### src/rtl/alarm_pkg.sv
// Shared types and helpers for the alarm sequencer slice.
package alarm_pkg;

    localparam int unsigned ALARM_STATE_W = 3;
    localparam int unsigned EVENT_CNT_W   = 4;
    localparam int unsigned EVENT_CNT_MAX = 15;

    typedef enum logic [ALARM_STATE_W-1:0] {
        ST_DISARMED = 3'd0,
        ST_EXIT     = 3'd1,
        ST_ARMED    = 3'd2,
        ST_ENTRY    = 3'd3,
        ST_SIREN    = 3'd4
    } alarm_state_e;

    typedef struct packed {
        logic siren;
        logic armed;
        logic pending;
    } alarm_flags_t;

    // Moore decode of a state code into the indicator outputs.
    function automatic alarm_flags_t flags_of(alarm_state_e st);
        alarm_flags_t f;
        f.siren   = (st == ST_SIREN);
        f.armed   = (st == ST_ARMED) || (st == ST_ENTRY) || (st == ST_SIREN);
        f.pending = (st == ST_EXIT) || (st == ST_ENTRY);
        return f;
    endfunction

    // States whose duration is governed by the tick counter.
    function automatic logic is_timed(alarm_state_e st);
        return (st == ST_EXIT) || (st == ST_ENTRY) || (st == ST_SIREN);
    endfunction

endpackage

### src/rtl/alarm_sequencer_if.sv
// User/sensor requests and status outputs of the alarm sequencer.
interface alarm_sequencer_if;
    import alarm_pkg::*;

    logic                     trigger;
    logic                     arm;
    logic                     disarm;
    logic                     siren;
    logic                     armed;
    logic                     pending;
    logic [ALARM_STATE_W-1:0] state_o;
    logic [EVENT_CNT_W-1:0]   event_count;

    modport master (
        output trigger, arm, disarm,
        input  siren, armed, pending, state_o, event_count
    );

    modport slave (
        input  trigger, arm, disarm,
        output siren, armed, pending, state_o, event_count
    );

endinterface

### src/rtl/alarm_tick_gen.sv
// Prescaler producing a one-cycle tick every TICK_DIV cycles.
module alarm_tick_gen #(
    parameter int unsigned TICK_DIV = 1000
) (
    input  logic clk,
    input  logic rst,
    input  logic clr,
    output logic tick
);

    localparam int unsigned PRE_W = (TICK_DIV > 1) ? $clog2(TICK_DIV) : 1;
    localparam logic [PRE_W-1:0] PRE_LAST = PRE_W'(TICK_DIV - 1);

    logic [PRE_W-1:0] pre_cnt;

    // Free-running count, restarted on reset and on every state change.
    always_ff @(posedge clk) begin
        if (rst || clr || (pre_cnt == PRE_LAST)) begin
            pre_cnt <= '0;
        end else begin
            pre_cnt <= pre_cnt + PRE_W'(1);
        end
    end

    assign tick = (pre_cnt == PRE_LAST);

endmodule

### src/rtl/alarm_sequencer.sv
// Arm/exit/entry/siren controller with timed states and an intrusion counter.
module alarm_sequencer
    import alarm_pkg::*;
#(
    parameter int unsigned TICK_DIV    = 1000,
    parameter int unsigned EXIT_TICKS  = 4,
    parameter int unsigned ENTRY_TICKS = 4,
    parameter int unsigned SIREN_TICKS = 16,
    parameter int unsigned CNT_W       = 8
) (
    input  logic               clk,
    input  logic               rst,
    alarm_sequencer_if.slave   bus
);

    alarm_state_e     state_q;
    alarm_state_e     state_nxt;
    logic [CNT_W-1:0] tick_cnt;
    logic             tick;
    logic             expire_c;
    logic             trans_c;

    assign expire_c = tick && (tick_cnt == CNT_W'(1));
    assign trans_c  = (state_nxt != state_q);

    alarm_tick_gen #(
        .TICK_DIV (TICK_DIV)
    ) u_tick_gen (
        .clk  (clk),
        .rst  (rst),
        .clr  (trans_c),
        .tick (tick)
    );

    // Next state: disarm wins, then timeout, then trigger/arm.
    always_comb begin
        state_nxt = state_q;
        if (bus.disarm) begin
            state_nxt = ST_DISARMED;
        end else begin
            case (state_q)
                ST_DISARMED: if (bus.arm)     state_nxt = ST_EXIT;
                ST_EXIT:     if (expire_c)    state_nxt = ST_ARMED;
                ST_ARMED:    if (bus.trigger) state_nxt = ST_ENTRY;
                ST_ENTRY:    if (expire_c)    state_nxt = ST_SIREN;
                ST_SIREN:    if (expire_c)    state_nxt = ST_ARMED;
                default:                      state_nxt = ST_DISARMED;
            endcase
        end
    end

    // State, tick counter, intrusion counter and registered output decode.
    always_ff @(posedge clk) begin
        if (rst) begin
            state_q         <= ST_DISARMED;
            tick_cnt        <= '0;
            bus.event_count <= '0;
            bus.siren       <= 1'b0;
            bus.armed       <= 1'b0;
            bus.pending     <= 1'b0;
            bus.state_o     <= '0;
        end else begin
            state_q <= state_nxt;

            if (trans_c) begin
                case (state_nxt)
                    ST_EXIT:  tick_cnt <= CNT_W'(EXIT_TICKS);
                    ST_ENTRY: tick_cnt <= CNT_W'(ENTRY_TICKS);
                    ST_SIREN: tick_cnt <= CNT_W'(SIREN_TICKS);
                    default:  tick_cnt <= tick_cnt;
                endcase
            end else if (tick && is_timed(state_q)) begin
                tick_cnt <= tick_cnt - CNT_W'(1);
            end

            if ((state_q == ST_DISARMED) && (state_nxt == ST_EXIT)) begin
                bus.event_count <= '0;
            end else if ((state_q == ST_ARMED) && (state_nxt == ST_ENTRY) &&
                         (bus.event_count != EVENT_CNT_W'(EVENT_CNT_MAX))) begin
                bus.event_count <= bus.event_count + EVENT_CNT_W'(1);
            end

            {bus.siren, bus.armed, bus.pending} <= flags_of(state_nxt);
            bus.state_o <= state_nxt;
        end
    end

endmodule

### src/flat_wrapper.sv
// flat-port wrapper written by rule: the top's interface ports become plain ports
module alarm_sequencer_flat import alarm_pkg::*;
#(
    parameter int unsigned TICK_DIV    = 1000,
    parameter int unsigned EXIT_TICKS  = 4,
    parameter int unsigned ENTRY_TICKS = 4,
    parameter int unsigned SIREN_TICKS = 16,
    parameter int unsigned CNT_W       = 8
)
  (clk, rst, bus_trigger, bus_arm, bus_disarm, bus_siren, bus_armed, bus_pending, bus_state_o, bus_event_count);
  alarm_sequencer_if bus_i ();
  input  logic clk;
  input  logic rst;
  input wire logic [$bits(bus_i.trigger)-1:0] bus_trigger;
  input wire logic [$bits(bus_i.arm)-1:0] bus_arm;
  input wire logic [$bits(bus_i.disarm)-1:0] bus_disarm;
  output wire logic [$bits(bus_i.siren)-1:0] bus_siren;
  output wire logic [$bits(bus_i.armed)-1:0] bus_armed;
  output wire logic [$bits(bus_i.pending)-1:0] bus_pending;
  output wire logic [$bits(bus_i.state_o)-1:0] bus_state_o;
  output wire logic [$bits(bus_i.event_count)-1:0] bus_event_count;
  assign bus_i.trigger = bus_trigger;
  assign bus_i.arm = bus_arm;
  assign bus_i.disarm = bus_disarm;
  assign bus_siren = bus_i.siren;
  assign bus_armed = bus_i.armed;
  assign bus_pending = bus_i.pending;
  assign bus_state_o = bus_i.state_o;
  assign bus_event_count = bus_i.event_count;
  alarm_sequencer #(.TICK_DIV(TICK_DIV), .EXIT_TICKS(EXIT_TICKS), .ENTRY_TICKS(ENTRY_TICKS), .SIREN_TICKS(SIREN_TICKS), .CNT_W(CNT_W)) u_core (.clk(clk), .rst(rst), .bus(bus_i));
endmodule
### config.mk
export PLATFORM = asap7
export DESIGN_NAME = alarm_sequencer_flat
export DESIGN_NICKNAME = d
export VERILOG_FILES = /design/src/rtl/alarm_pkg.sv /design/src/rtl/alarm_sequencer_if.sv /design/src/rtl/alarm_tick_gen.sv /design/src/rtl/alarm_sequencer.sv /design/src/flat_wrapper.sv
export SDC_FILE = /design/constraint.sdc
export NUM_CORES = 1
export LEC_CHECK = 0
export BUFFER_PORTS_ARGS = -buffer_cell BUFx2_ASAP7_75t_R
export CAP_MARGIN = 20
export CORE_MARGIN = 2
export CORE_UTILIZATION = 40
export CORNER = BC
export DETAILED_ROUTE_END_ITERATION = 10
export RECOVER_POWER = 100
export SETUP_SLACK_MARGIN = 2.0
export SYNTH_ARGS = -nofsm -noshare
export SYNTH_HDL_FRONTEND = slang
export SYNTH_SLANG_ARGS = --single-unit
### constraint.sdc
# times in ps, capacitances in fF
create_clock -name clk -period 272 [get_ports clk]
set_input_delay 13.6 -clock clk [delete_from_list [all_inputs] [get_ports clk]]
set_output_delay 13.6 -clock clk [all_outputs]
set_load 10 [all_outputs]
### asap7_excerpts/config.mk
# Some lines of asap7/config.mk
# A value set with ?= is a default, which the design's own settings replace.
export DONT_USE_CELLS          = *x1p*_ASAP7* *xp*_ASAP7*
export DONT_USE_CELLS          += SDF* ICG*
export PLACE_DENSITY ?= 0.60
export MIN_ROUTING_LAYER       ?= M2
export MIN_CLK_ROUTING_LAYER   ?= M4
export MAX_ROUTING_LAYER       ?= M7
### asap7_excerpts/tech.lef
# Some lines of asap7/lef/asap7_tech_1x_201209.lef
LAYER M2
  TYPE ROUTING ;
  DIRECTION HORIZONTAL ;
  WIDTH 0.018 ;
  PITCH 0.045 0.036 ;
END M2
LAYER M3
  TYPE ROUTING ;
  DIRECTION VERTICAL ;
  PITCH 0.036 ;
  WIDTH 0.018 ;
END M3
LAYER M4
  TYPE ROUTING ;
  DIRECTION HORIZONTAL ;
  PITCH 0.048 ;
  WIDTH 0.024 ;
END M4
LAYER M5
  TYPE ROUTING ;
  DIRECTION VERTICAL ;
  PITCH 0.048 ;
  WIDTH 0.024 ;
END M5
LAYER M6
  TYPE ROUTING ;
  DIRECTION HORIZONTAL ;
  PITCH 0.064 ;
  WIDTH 0.032 ;
END M6
LAYER M7
  TYPE ROUTING ;
  DIRECTION VERTICAL ;
  PITCH 0.064 ;
  WIDTH 0.032 ;
  TYPE ROUTING ;
  DIRECTION VERTICAL ;
END M7
# Some lines of asap7/lef/asap7sc7p5t_28_R_1x_220121a.lef
SITE asap7sc7p5t
  CLASS CORE ;
  SIZE 0.054 BY 0.270 ;
END asap7sc7p5t
### asap7_excerpts/setRC.tcl
# Some lines of asap7/setRC.tcl
# kohm/um and fF/um, for estimates until the routed wires are extracted.
set_layer_rc -layer M2 -resistance 4.62311E-02 -capacitance 1.84542E-01
set_layer_rc -layer M3 -resistance 3.63251E-02 -capacitance 1.53955E-01
set_layer_rc -layer M4 -resistance 2.03083E-02 -capacitance 1.89434E-01
set_layer_rc -layer M5 -resistance 1.93005E-02 -capacitance 1.71593E-01
set_layer_rc -layer M6 -resistance 1.18619E-02 -capacitance 1.76146E-01
set_layer_rc -layer M7 -resistance 1.25311E-02 -capacitance 1.47030E-01
set_wire_rc -signal -resistance 3.23151E-02 -capacitance 1.73323E-01
set_wire_rc -clock -resistance 5.13971E-02 -capacitance 1.44549E-01
### asap7_excerpts/cells.lib
/* Parts of the Liberty data used for synthesis and timing (excerpt, values as in the source). It
   holds, for a selection of cell families, the type with the most total area after synthesis (run
   1). Some cells of the worst setup path after synthesis (run 1) are included. Delay tables are
   given for some arcs of that path, cut to the rows and columns near its slews and loads. Of an
   arc's conditions, only those that set its delay on the path are kept. Further tables are
   examples, with their first few index points only. Units and nominal conditions, the same in each
   file, are given once. Everything else is left out. */
/* asap7/lib/NLDM/asap7sc7p5t_AO_RVT_FF_nldm_211120.lib.gz */
library (asap7sc7p5t_AO_RVT_FF_nldm_211120) {
  delay_model : table_lookup;
  capacitive_load_unit (1,ff);
  leakage_power_unit : "1pW";
  time_unit : "1ps";
  voltage_unit : "1V";
  nom_temperature : 0;
  nom_voltage : 0.77;
  operating_conditions (PVT_0P77V_0C) {
    process : 1;
    temperature : 0;
    voltage : 0.77;
  }
  lu_table_template (delay_template_7x7_x1) {
    variable_1 : input_net_transition;
    variable_2 : total_output_net_capacitance;
  }
  cell (AO21x1_ASAP7_75t_R) {
    area : 0.08748;
    leakage_power () {
      value : 82.0151;
    }
    pin (Y) {
      direction : output;
      function : "(A1 * A2) + (B)";
    }
    pin (A1) {
      direction : input;
      capacitance : 0.620008;
    }
    pin (A2) {
      direction : input;
      capacitance : 0.634173;
    }
    pin (B) {
      direction : input;
      capacitance : 0.634463;
    }
  }
  cell (AOI211x1_ASAP7_75t_R) {
    area : 0.17496;
    pin (Y) {
      direction : output;
      function : "(!A1 * !B * !C) + (!A2 * !B * !C)";
      timing () {
        related_pin : "B";
        timing_sense : negative_unate;
        timing_type : combinational;
        when : "(!A1 * A2 * !C)";
        cell_fall (delay_template_7x7_x1) {
          index_1 ("10, 20");
          index_2 ("0.72, 1.44");
          values ( \
            "8.09396, 9.86091", \
            "10.3934, 12.6352" \
          );
        }
      }
    }
    pin (A1) {
      direction : input;
      capacitance : 0.91577;
    }
    pin (A2) {
      direction : input;
      capacitance : 0.997;
    }
    pin (B) {
      direction : input;
      capacitance : 0.975073;
    }
    pin (C) {
      direction : input;
      capacitance : 1.05968;
    }
  }
}
/* asap7/lib/NLDM/asap7sc7p5t_INVBUF_RVT_FF_nldm_220122.lib.gz */
library (asap7sc7p5t_INVBUF_RVT_FF_nldm_211120) {
  lu_table_template (delay_template_7x7_x1) {
    variable_1 : input_net_transition;
    variable_2 : total_output_net_capacitance;
  }
  cell (INVx1_ASAP7_75t_R) {
    area : 0.04374;
    pin (Y) {
      direction : output;
      function : "!A";
      timing () {
        related_pin : "A";
        timing_sense : negative_unate;
        timing_type : combinational;
        cell_rise (delay_template_7x7_x1) {
          index_1 ("20, 40");
          index_2 ("5.76, 11.52, 23.04");
          values ( \
            "23.6779, 38.7117, 68.7532", \
            "30.6086, 45.8807, 76.0423" \
          );
        }
      }
    }
    pin (A) {
      direction : input;
      capacitance : 0.683716;
    }
  }
}
/* asap7/lib/NLDM/asap7sc7p5t_OA_RVT_FF_nldm_211120.lib.gz */
library (asap7sc7p5t_OA_RVT_FF_nldm_211120) {
  lu_table_template (delay_template_7x7_x1) {
    variable_1 : input_net_transition;
    variable_2 : total_output_net_capacitance;
  }
  cell (OAI21x1_ASAP7_75t_R) {
    area : 0.11664;
    pin (Y) {
      direction : output;
      function : "(!A1 * !A2) + (!B)";
      timing () {
        related_pin : "A2";
        timing_sense : negative_unate;
        timing_type : combinational;
        cell_fall (delay_template_7x7_x1) {
          index_1 ("10, 20");
          index_2 ("2.88, 5.76, 11.52");
          values ( \
            "11.5487, 17.3292, 28.7951", \
            "13.3661, 19.3591, 30.8321" \
          );
        }
      }
    }
    pin (A1) {
      direction : input;
      capacitance : 1.23921;
    }
    pin (A2) {
      direction : input;
      capacitance : 1.07892;
    }
    pin (B) {
      direction : input;
      capacitance : 1.37889;
    }
  }
}
/* asap7/lib/NLDM/asap7sc7p5t_SIMPLE_RVT_FF_nldm_211120.lib.gz */
library (asap7sc7p5t_SIMPLE_RVT_FF_nldm_250407) {
  lu_table_template (delay_template_7x7) {
    variable_1 : input_net_transition;
    variable_2 : total_output_net_capacitance;
  }
  cell (AND2x2_ASAP7_75t_R) {
    area : 0.08748;
    cell_leakage_power : 91.3895;
    leakage_power () {
      value : 91.3895;
    }
    pin (Y) {
      direction : output;
      function : "(A * B)";
      timing () {
        related_pin : "B";
        timing_sense : positive_unate;
        timing_type : combinational;
        cell_rise (delay_template_7x7) {
          index_1 ("40, 80");
          index_2 ("1.44, 2.88");
          values ( \
            "22.2, 24.7497", \
            "26.787, 29.3834" \
          );
        }
      }
    }
    pin (A) {
      direction : input;
      capacitance : 0.565527;
    }
    pin (B) {
      direction : input;
      capacitance : 0.577011;
    }
  }
  cell (NAND3x1_ASAP7_75t_R) {
    area : 0.16038;
    pin (Y) {
      direction : output;
      function : "(!A) + (!B) + (!C)";
      timing () {
        related_pin : "C";
        timing_sense : negative_unate;
        timing_type : combinational;
        cell_rise (delay_template_7x7) {
          index_1 ("20, 40");
          index_2 ("2.88, 5.76, 11.52");
          values ( \
            "21.9882, 29.7872, 45.1398", \
            "28.7165, 36.8085, 52.1741" \
          );
        }
      }
    }
    pin (A) {
      direction : input;
      capacitance : 1.42068;
    }
    pin (B) {
      direction : input;
      capacitance : 1.38196;
    }
    pin (C) {
      direction : input;
      capacitance : 1.33341;
    }
  }
  cell (OR3x1_ASAP7_75t_R) {
    area : 0.08748;
    cell_leakage_power : 72.8067;
    leakage_power () {
      value : 72.8067;
    }
    pin (Y) {
      direction : output;
      function : "(A) + (B) + (C)";
    }
    pin (A) {
      direction : input;
      capacitance : 0.653695;
    }
    pin (B) {
      direction : input;
      capacitance : 0.613187;
    }
    pin (C) {
      direction : input;
      capacitance : 0.646268;
    }
  }
  cell (XNOR2x2_ASAP7_75t_R) {
    area : 0.16038;
    cell_leakage_power : 154.365;
    leakage_power () {
      value : 154.365;
    }
    pin (Y) {
      direction : output;
      function : "(A * B) + (!A * !B)";
    }
    pin (A) {
      direction : input;
      capacitance : 1.08224;
    }
    pin (B) {
      direction : input;
      capacitance : 1.01434;
    }
  }
}
/* asap7/lib/NLDM/asap7sc7p5t_SEQ_RVT_FF_nldm_220123.lib */
library (asap7sc7p5t_SEQ_RVT_FF_nldm_220123) {
  power_lut_template (passive_power_template_7x1) {
    variable_1 : input_transition_time;
  }
  cell (DFFHQNx1_ASAP7_75t_R) {
    area : 0.2916;
    leakage_power () {
      value : 150.698;
    }
    pin (QN) {
      direction : output;
      function : "IQN";
    }
    pin (CLK) {
      direction : input;
      capacitance : 0.52201;
      internal_power () {
        when : "(!D * !QN)";
        fall_power (passive_power_template_7x1) {
          index_1 ("5, 10");
          values ( \
            "0.729938, 0.724046" \
          );
        }
      }
    }
    pin (D) {
      direction : input;
      capacitance : 0.62135;
    }
    ff (IQN,IQNN) {
      clocked_on : "CLK";
      next_state : "!D";
    }
  }
}
# --- Cells and area after synthesis (run 1), for the excerpt's cell types ---
synth_cell_usage:
  columns: ["cell_type", "n", "total_area_um2"]
  rows:
  - ["DFFHQNx1", 26, 7.582]
  - ["AO21x1", 15, 1.312]
  - ["AND2x2", 14, 1.225]
  - ["OR3x1", 11, 0.962]
  - ["XNOR2x2", 5, 0.802]
  - ["INVx1", 18, 0.787]
  - ["OAI21x1", 6, 0.700]
  - ["AOI211x1", 3, 0.525]
  - ["NAND3x1", 2, 0.321]
  - ["other types (25)", 76, 8.063]
  - ["all cells", 176, 22.278]

# --- Slew, load and delay along the worst setup path after synthesis (run 1) ---
# No wires, ideal clock.
synth_launch:
  path_kind: "register to register"
  launch_clock_arrival_ps: 0.0
synth_arcs:
  columns: ["cell_type", "pins", "edges", "in_slew_ps", "load_cap_fF", "arc_delay_ps"]
  rows:
  - ["DFFHQNx1", "CLK -> QN", "rise -> fall", 0.0, 4.63, 45.4]
  - ["INVx1", "A -> Y", "fall -> rise", 32.9, 11.81, 44.1]
  - ["AND2x2", "B -> Y", "rise -> rise", 73.4, 1.24, 25.7]
  - ["AND4x2", "D -> Y", "rise -> rise", 9.7, 1.08, 26.1]
  - ["OAI21x1", "A2 -> Y", "rise -> fall", 11.0, 3.02, 12.0]
  - ["NAND3x1", "C -> Y", "fall -> rise", 22.7, 4.81, 28.1]
  - ["AND4x1", "B -> Y", "rise -> rise", 40.1, 0.96, 27.3]
  - ["AOI211x1", "B -> Y", "rise -> fall", 12.5, 0.62, 8.4]
synth_path_end:
  arrival_time_ps: 217.1
  t_required_ps: 259.3
  slack_ps: 42.2

==> impl_metrics.tcl, run 1 <==
set metrics [dict create \
    die_w_microns 11.5 \
    post-route-util 0.458 \
    hold_viol_final 0 \
    multi_input_area_sq_um 13.1 \
    root_buffer "BUFx2" \
    tns_ps 0 \
    cp.required_ps 304 \
    drtIter0Drc 34 \
    holdWs_ps 5.87 \
    maxCapViolCount 0 \
    ioPinCount 15 \
    wl_microns 377 \
    period_needed_ps 256 \
    place_hpwl_microns 303 \
    ant_nets 0 \
    avgSynthCellArea_sq_um 0.127 \
    via_per_inst 6.03 \
    mostFrequentLayoutCells "26 x DFFHQNx1, 20 x INVx1, 19 x BUFx2" \
    row_count 27 \
    grt_pass1_vias 1442 \
    area_delta_synth_final_pct 10.9 \
    yosys.area.top_type "DFFHQNx1" \
    crit_chain "INVx1, AO21x1, AO211x2, OA211x2, BUFx2, NOR3x2, AND3x1" \
    max_freq_ghz 3.90 \
    syn-cell-area_sq_um 22.3 \
    layout-drive-gt1-share 0.326 \
    grt_max_degree 16 \
    layout_commonest_cell "DFFHQNx1" \
    pre_cts_ws_ps 19.6 \
    grt_busiest_layer "M2" \
    postSynthCellCount 176 \
    dieArea_sq_um 131 \
    fillers 297 \
    power_mw 0.256 \
    grtUsagem3 0.0724 \
    ir_drop_uv 2240 \
    finClkSkew_ps 3.25 \
    synthTopCellsByArea "DFFHQNx1 34%, AO21x1 5.9%, AND2x2 5.5%" \
    grtUsagem2 0.0785 \
    endpoint_kind "flip-flop" \
    status "complete, no violations" \
    regArea_sq_um 7.58 \
    antenna_cells 0 \
    tightest_slew_ps 52.8 \
    setup-violations-final 0 \
    overflow 0 \
    dpl.cell_count 239 \
    worstSetupPathType "reg2reg" \
    cp-start-kind "flip-flop" \
    cts_buffer_depth 2 \
    ys_types 34 \
    cts.sinks 26 \
    gr-usage-all-layers 0.0350 \
    final_area_sq_um 24.7 \
    use_m4 0.0104 \
    synth_seq_cells 26 \
    hold_class "in2reg" \
    clk_pin_slew_ps 34 \
    async_reset_ff_frac 0 \
    fin_ws_ps 15.7 \
    p_leak_nw 15.3 \
    numCtsBuffers 3 \
    core_region_area_sq_um 53.9 \
    grt_setup_unrepaired "no" \
    htreeDepth 1 \
    relSlewSlack 0.835 \
    synth_top_area_frac 0.340 \
    routedWlPerCell_microns 1.55 \
    gp_congestion 0.526 \
    slowest_delay_ps 60 \
    worstPathMaxFanout 12 \
    placed_area_sq_um 24.4 \
    drc 0 \
    fin_crit_sh 0.942 \
    vias 1472 \
    arrival_ps 288 \
    grt_pass1_wl_microns 628 \
    powerDensity_nw_per_um2 10400 \
    cts_tree "built" \
    finalNonFillerCells 244 \
    drv_slew 0 \
    synth_flop_cell "DFFHQNx1" \
    drt-pass1-iter-count 2 \
    syn-num-nets 181 \
    start_util 0.413 \
    yosysSeqAreaShare 0.340 \
    nNetsFinal 196 \
    crit_slowest_cell "DFFHQNx1" \
    die_y_microns 11.5 \
    yosys_warnings 1 \
    clk_latency_ps 38 \
    port_buffers 14 \
]
[registers in the layout, summed over array words and instances, names as in the netlist]
| signal | count |
|---|---|
| u_core.u_tick_gen.pre_cnt | 10 |
| u_core.bus.event_count | 4 |
| u_core.bus.armed | 1 |
| u_core.tick_cnt | 8 |
| u_core.state_q | 3 |
[synthesized netlist by cell type (3+ instances only)]
| cell | instances |
|---|---|
| AND2x2 | 14 |
| INVx1 | 18 |
| AND3x1 | 13 |
| OR2x2 | 5 |
| AND4x1 | 3 |
| NAND2x1 | 8 |
| BUFx2 | 4 |
| OA211x2 | 3 |
| AOI211x1 | 3 |
| XNOR2x2 | 5 |
| OA21x2 | 5 |
| OAI21x1 | 6 |
| AO21x1 | 15 |
| OR3x1 | 11 |
| NOR2x1 | 9 |
| DFFHQNx1 | 26 |
| AOI21x1 | 6 |
| AND5x1 | 3 |
[final timing paths]
path              cells past startpoint                          from                      endpoint  slack [ps]
setup reg to reg                      7             u_core.state_q[1]  u_core.u_tick_gen.pre_cnt[6]          16
hold / removal                        3                           rst            u_core.tick_cnt[5]           6
hold reg to reg                       2  u_core.u_tick_gen.pre_cnt[7]  u_core.u_tick_gen.pre_cnt[8]          50
setup / recovery                      7             u_core.state_q[1]  u_core.u_tick_gen.pre_cnt[6]          16
[cell type report]
| cell class | count | area share |
|---|---|---|
| Clock buffer | 3 | 0.00885 |
| Tap cell | 54 | 0.0638 |
| Multi-Input combinational cell | 123 | 0.531 |
| Timing Repair Buffer | 17 | 0.0508 |
| Clock inverter | 1 | 0.00295 |
| Inverter | 20 | 0.0354 |
| Sequential cell | 26 | 0.307 |
[per-layer routing]
| layer | wire length, microns | part of all wire |
|---|---|---|
| M2 | 163 | 0.43 |
| M3 | 187 | 0.50 |
| M4 | 23 | 0.061 |
| M5 | 3 | 0.0080 |
| M6 | 0 | 0 |
| M7 | 0 | 0 |
[logic make-up (layout without fill, tap and decap cells)]
group | Yosys count | after routing | share of synthesized area
XOR/XNOR | 7 | 7 | 0.0504
AND/OR/NAND/NOR | 76 | 76 | 0.340
AO/OA/AOI/OAI | 40 | 40 | 0.199
buffers and inverters | 27 | 41 | 0.0700
flip-flops | 26 | 26 | 0.340
[where the power goes]
group	leakage (nW)	internal [mW]	switching (mW)	total, mW
logic	10.8	0.0192	0.0225	0.0418
clock network	0.179	0.0174	0.0454	0.0628
registers	4.27	0.147	0.00453	0.152
total	15.3	0.184	0.0725	0.256
[what timing repair did]
action                    in CTS  in global routing
hold endpoints to repair       7                  0
hold buffers                   1                  0
resized for setup              0                  0
setup buffers                  0                  0
[critical path, delay by kind of cell, from the launching register on]
family	cells	cell delay (ps)
and+or+nand+nor	2	43
AOI/OAI and AO/OA	3	89
DFF	1	60
buffers and inverters	2	54
Note: power is estimated with default switching activity, not from simulation.
==> run 2, diff against run 1 <==
Clock period 272 ps to 220 ps, I/O delays scaled along.
==> impl_metrics.tcl, run 2 (synthesis gave the netlist of run 1 again) <==
set metrics [dict create \
    status "finished with violations" \
    failed_checks "negative setup slack" \
    post-route-util 0.543 \
    p_seq_frac 0.552 \
    ant_nets 0 \
    root_buffer "BUFx2" \
    switchingPower_mw 0.0974 \
    numCtsBuffers 3 \
    overflow 0 \
    grt_max_degree 16 \
    start_util 0.413 \
    finClkSkew_ps 3.88 \
    arrival_ps 255 \
    via_per_inst 5.84 \
    cp.required_ps 253 \
    vias 1676 \
    gr-usage-all-layers 0.0411 \
    core_region_area_sq_um 53.9 \
    powerDensity_nw_per_um2 11500 \
    nNetsFinal 239 \
    power_mw 0.336 \
    regArea_sq_um 7.61 \
    multi_input_area_sq_um 13.8 \
    gp_congestion 0.563 \
    drc 0 \
    p_sw_frac 0.290 \
    clk_pin_slew_ps 36 \
    setup-violations-final 3 \
    fin_crit_sh 1.01 \
    port_buffers 14 \
    grt_pass1_wl_microns 732 \
    drtIter0Drc 22 \
    clkPwrFrac 0.239 \
    hold_viol_final 0 \
    worstSetupPathType "reg2reg" \
    antenna_cells 0 \
    fin_ws_ps -1.69 \
    drv_slew 0 \
    worstPathMaxFanout 7 \
    place_hpwl_microns 335 \
    pre_cts_ws_ps -10.6 \
    cts_tree "built" \
    fillers 283 \
    htreeDepth 1 \
    p_comb_frac 0.209 \
    wl_microns 435 \
    ir_drop_uv 4130 \
    mostFrequentLayoutCells "37 x BUFx3, 24 x DFFHQNx1, 22 x BUFx2" \
    dieArea_sq_um 131 \
    cp-start-kind "flip-flop" \
    row_count 27 \
    ioPinCount 15 \
    die_y_microns 11.5 \
    cts.sinks 26 \
    grt_setup_unrepaired "yes" \
    tightest_slew_ps 39.4 \
    relSlewSlack 0.877 \
    grt_pass1_vias 1620 \
    period_needed_ps 222 \
    maxCapViolCount 0 \
    routedWlPerCell_microns 1.52 \
    max_flop_register "u_core.u_tick_gen.pre_cnt" \
    endpoint_kind "flip-flop" \
    hold_class "in2reg" \
    layout_commonest_cell "BUFx3" \
    clk_latency_ps 39 \
    max_freq_ghz 4.51 \
    p_int_mw 0.238 \
    area_delta_synth_final_pct 31.4 \
    drt-pass1-iter-count 3 \
    die_w_microns 11.5 \
    largest_reg_flops 10 \
    cts_buffer_depth 2 \
    p_leak_nw 21.5 \
    reg_top3 "u_core.u_tick_gen.pre_cnt: 10 flops, u_core.tick_cnt: 8 flops, u_core.bus.event_count: 4 flops" \
    layout-drive-gt1-share 0.481 \
]
==> run 2: worst max-delay path: stages (launching register included) <==
cell and delay [ps]:
DFFHQNx1 49, AND4x1 23, AND5x1 26, AND5x1 29
OA211x2 35, NAND3x2 17, NAND2x1 15, OA211x2 21
==> run 2: timing repair <==
action / in CTS / in global routing
endpoints found under the setup margin: 18 / 18
hold buffers: 2 / 0
gates cloned: 1 / 0
hold endpoints to repair: 7 / 0
pin swaps: 8 / 15
gates resized for setup: 6 / 2
setup buffers: 7 / 3
==> run 2: metrics by stage <==
| stage | area [sq um] | std cells | setup TNS [ps] | hold WS [ps] |
|---|---|---|---|---|
| after floorplan | 22.5 | 176 | -60.6 | 19.1 |
| after global placement | 27.3 | 270 | -37.3 | 35.1 |
| after detailed placement | 27.3 | 270 | -112 | 35.4 |
| after CTS | 28.9 | 284 | -0.524 | 3.86 |
| after global routing | 29.3 | 287 | -36.0 | 2.99 |
| final | 29.3 | 287 | -3.34 | 3.80 |
==> run 2: metal layers <==
layer	vias up	global-route usage	wire (microns)
M2	889	0.0897	174
M3	68	0.0879	223
M6	0	0	0
M4	8	0.0113	30
M5	0	0.00798	6
M1	711	-	-
M7	-	0	0
==> run 2: worst paths after layout <==
kind,startpoint,end,slack (ps),depth (start not counted)
max,u_core.tick_cnt[2],u_core.tick_cnt[0],-2,7
min,rst,u_core.state_q[2],4,3
max reg2reg,u_core.tick_cnt[2],u_core.tick_cnt[0],-2,7
min reg2reg,u_core.bus.event_count[2],u_core.bus.event_count[2],52,2
==> run 2: power groups by stage <==
| stage | clock (mW) | combinational [mW] | sequential (mW) |
|---|---|---|---|
| floorplan | 0 | 0.0476 | 0.194 |
| global placement | 0 | 0.0626 | 0.192 |
| detailed placement | 0 | 0.0635 | 0.193 |
| CTS | 0.0810 | 0.0702 | 0.185 |
| global route | 0.0858 | 0.0723 | 0.186 |
| finish | 0.0804 | 0.0701 | 0.185 |
==> run 2: final cells by class <==
type                    count  share of cell area
multi-input cells         124               0.471
flip-flops and latches     26               0.260
repair buffers             59               0.173
well taps                  54              0.0538
inverters                  20              0.0324
clock buffers               3             0.00747
clock inverters             1             0.00249
==> run 3, diff against run 2 <==
Settings changed: BUFFER_PORTS_ARGS -buffer_cell BUFx2_ASAP7_75t_R to -buffer_cell BUFx4_ASAP7_75t_R, MAX_ROUTING_LAYER set to M5.
==> impl_metrics.tcl, run 3 (synthesis gave the netlist of run 1 again) <==
set metrics [dict create \
    powerDensity_nw_per_um2 11800 \
    place_hpwl_microns 332 \
    start_util 0.413 \
    hold_viol_final 0 \
    crit_start "u_core.tick_cnt[4]" \
    routedWlPerCell_microns 1.52 \
    p_seq_frac 0.560 \
    holdWs_ps 2.44 \
    cp-start-kind "flip-flop" \
    dieArea_sq_um 131 \
    gr-usage-all-layers 0.0511 \
    p_comb_frac 0.203 \
    via_per_inst 6.07 \
    p_int_mw 0.237 \
    endpoint_kind "flip-flop" \
    area_delta_synth_final_pct 26.9 \
    worstPathMaxFanout 8 \
    relSlewSlack 0.879 \
    drc 0 \
    worstSetupPathType "reg2reg" \
    r2r_setup_slack_ps -11 \
    clk_latency_ps 38 \
    grt_max_degree 16 \
    maxCapViolCount 0 \
    wl_microns 421 \
    arrival_ps 261 \
    drtIter0Drc 14 \
    status "finished with violations" \
    period_needed_ps 231 \
    ir_drop_uv 3010 \
    htreeDepth 1 \
    layout_commonest_cell "BUFx3" \
    die_w_microns 11.5 \
    switchingPower_mw 0.0953 \
    core_region_area_sq_um 53.9 \
    overflow 0 \
    reg2reg_to "u_core.tick_cnt[0]" \
    finClkSkew_ps 3.66 \
    failed_checks "negative setup slack" \
    p_sw_frac 0.287 \
    drv_slew 0 \
    reg_top3 "u_core.u_tick_gen.pre_cnt: 10 flops, u_core.tick_cnt: 8 flops, u_core.bus.event_count: 4 flops" \
    grt_setup_unrepaired "yes" \
    ff2ff_path_depth 7 \
    setup-violations-final 18 \
    final_area_sq_um 28.3 \
    tightest_slew_ps 38.7 \
    cts.sinks 26 \
    largest_reg_flops 10 \
    max_freq_ghz 4.33 \
    max_flop_register "u_core.u_tick_gen.pre_cnt" \
    cts_buffer_depth 2 \
    numCtsBuffers 3 \
    nNetsFinal 229 \
    fin_ws_ps -10.8 \
    clkPwrFrac 0.237 \
    ioPinCount 15 \
    mostFrequentLayoutCells "28 x BUFx3, 24 x DFFHQNx1, 17 x INVx1, 17 x BUFx2, 16 x AO21x1" \
    grt_pass1_wl_microns 711 \
    port_buffers 14 \
    placed_area_sq_um 27.4 \
    root_buffer "BUFx2" \
    layout-drive-gt1-share 0.453 \
    die_y_microns 11.5 \
    vias 1681 \
    crit_end "u_core.tick_cnt[0]" \
    drt-pass1-iter-count 3 \
    fin_crit_sh 1.05 \
    antenna_cells 0 \
    hold_class "in2reg" \
    timing.rr.start "u_core.tick_cnt[4]" \
    grt_pass1_vias 1622 \
    clk_pin_slew_ps 34 \
    cp.required_ps 250 \
    row_count 27 \
    fillers 289 \
    ant_nets 0 \
    cts_tree "built" \
    gp_congestion 0.587 \
    p_leak_nw 20.2 \
]
[run 3: changes by cell type in the layout (fill, tap and decap cells not counted)]
cell,change
BUFx4f,+1
BUFx4,+5
BUFx6f,-2
AO21x1,+1
BUFx2,-5
INVx1,-1
INVx3,+1
INVx4,-1
AO21x2,-1
INVx2,+1
BUFx3,-9
AND5x2,-1
AND5x1,+1
[run 3: worst min path at each step]
stage / startpoint / end / slack [ps] / depth (start not counted)
final: rst / u_core.tick_cnt[5] / 2 / 3
after CTS: rst / u_core.tick_cnt[5] / 2 / 3
after detailed placement: rst / u_core.tick_cnt[5] / 33 / 2
after global placement: rst / u_core.tick_cnt[5] / 33 / 2
after global routing: rst / u_core.tick_cnt[5] / 4 / 3
after floorplan: rst / u_core.tick_cnt[4] / 19 / 3
[run 3: power by group through the flow]
| stage | combinational, mW | clock, mW | sequential, mW |
|---|---|---|---|
| global route | 0.0698 | 0.0850 | 0.186 |
| floorplan | 0.0476 | 0 | 0.194 |
| CTS | 0.0662 | 0.0801 | 0.186 |
| global placement | 0.0616 | 0 | 0.193 |
| detailed placement | 0.0627 | 0 | 0.193 |
| finish | 0.0675 | 0.0789 | 0.186 |
[run 3: repair_timing]
| action | CTS | global route |
|---|---|---|
| hold buffers | 1 | 0 |
| endpoints found under the hold margin | 8 | 0 |
| endpoints found under the setup margin | 18 | 19 |
| resized for setup | 4 | 1 |
| setup buffers | 4 | 1 |
| pin swaps | 8 | 2 |
| cloned | 1 | 0 |
[run 3: cell type report]
| class | count | area [sq um] | area share |
|---|---|---|---|
| Clock buffer | 3 | 0.219 | 0.00774 |
| Clock inverter | 1 | 0.0729 | 0.00258 |
| Inverter | 20 | 0.948 | 0.0335 |
| Multi-Input combinational cell | 124 | 13.6 | 0.481 |
| Sequential cell | 26 | 7.61 | 0.269 |
| Tap cell | 54 | 1.57 | 0.0557 |
| Timing Repair Buffer | 49 | 4.24 | 0.150 |
[run 3: critical path: stages, from the launching register on]
cell and delay [ps]:
DFFHQNx1 52, AND4x1 24, AND5x1 27, AND5x1 31, OA211x2 35, NAND3x2 17
NAND2x1 14, OA211x2 21
[run 3: per-layer routing]
metal / up-vias / global-route usage / routed length [microns]
M5: 0 / 0.00767 / 7
M4: 8 / 0.00925 / 25
M6: 0 / - / 0
M1: 691 / - / -
M7: - / - / 0
M3: 75 / 0.0838 / 217
M2: 907 / 0.0873 / 171
[run 3: metrics by stage]
stage	std cells	total power [mW]	setup WS, ps	TNS (ps)	utilization
2_1_floorplan	176	0.242	-6.41	-60.6	-
3_3_place_gp	266	0.255	-10.1	-122	0.507
3_5_place_dp	266	0.256	-16.7	-227	0.507
4_1_cts	276	0.332	-11.6	-144	0.527
5_1_grt	277	0.341	-16.2	-230	0.524
6_report	277	0.332	-10.8	-141	0.524
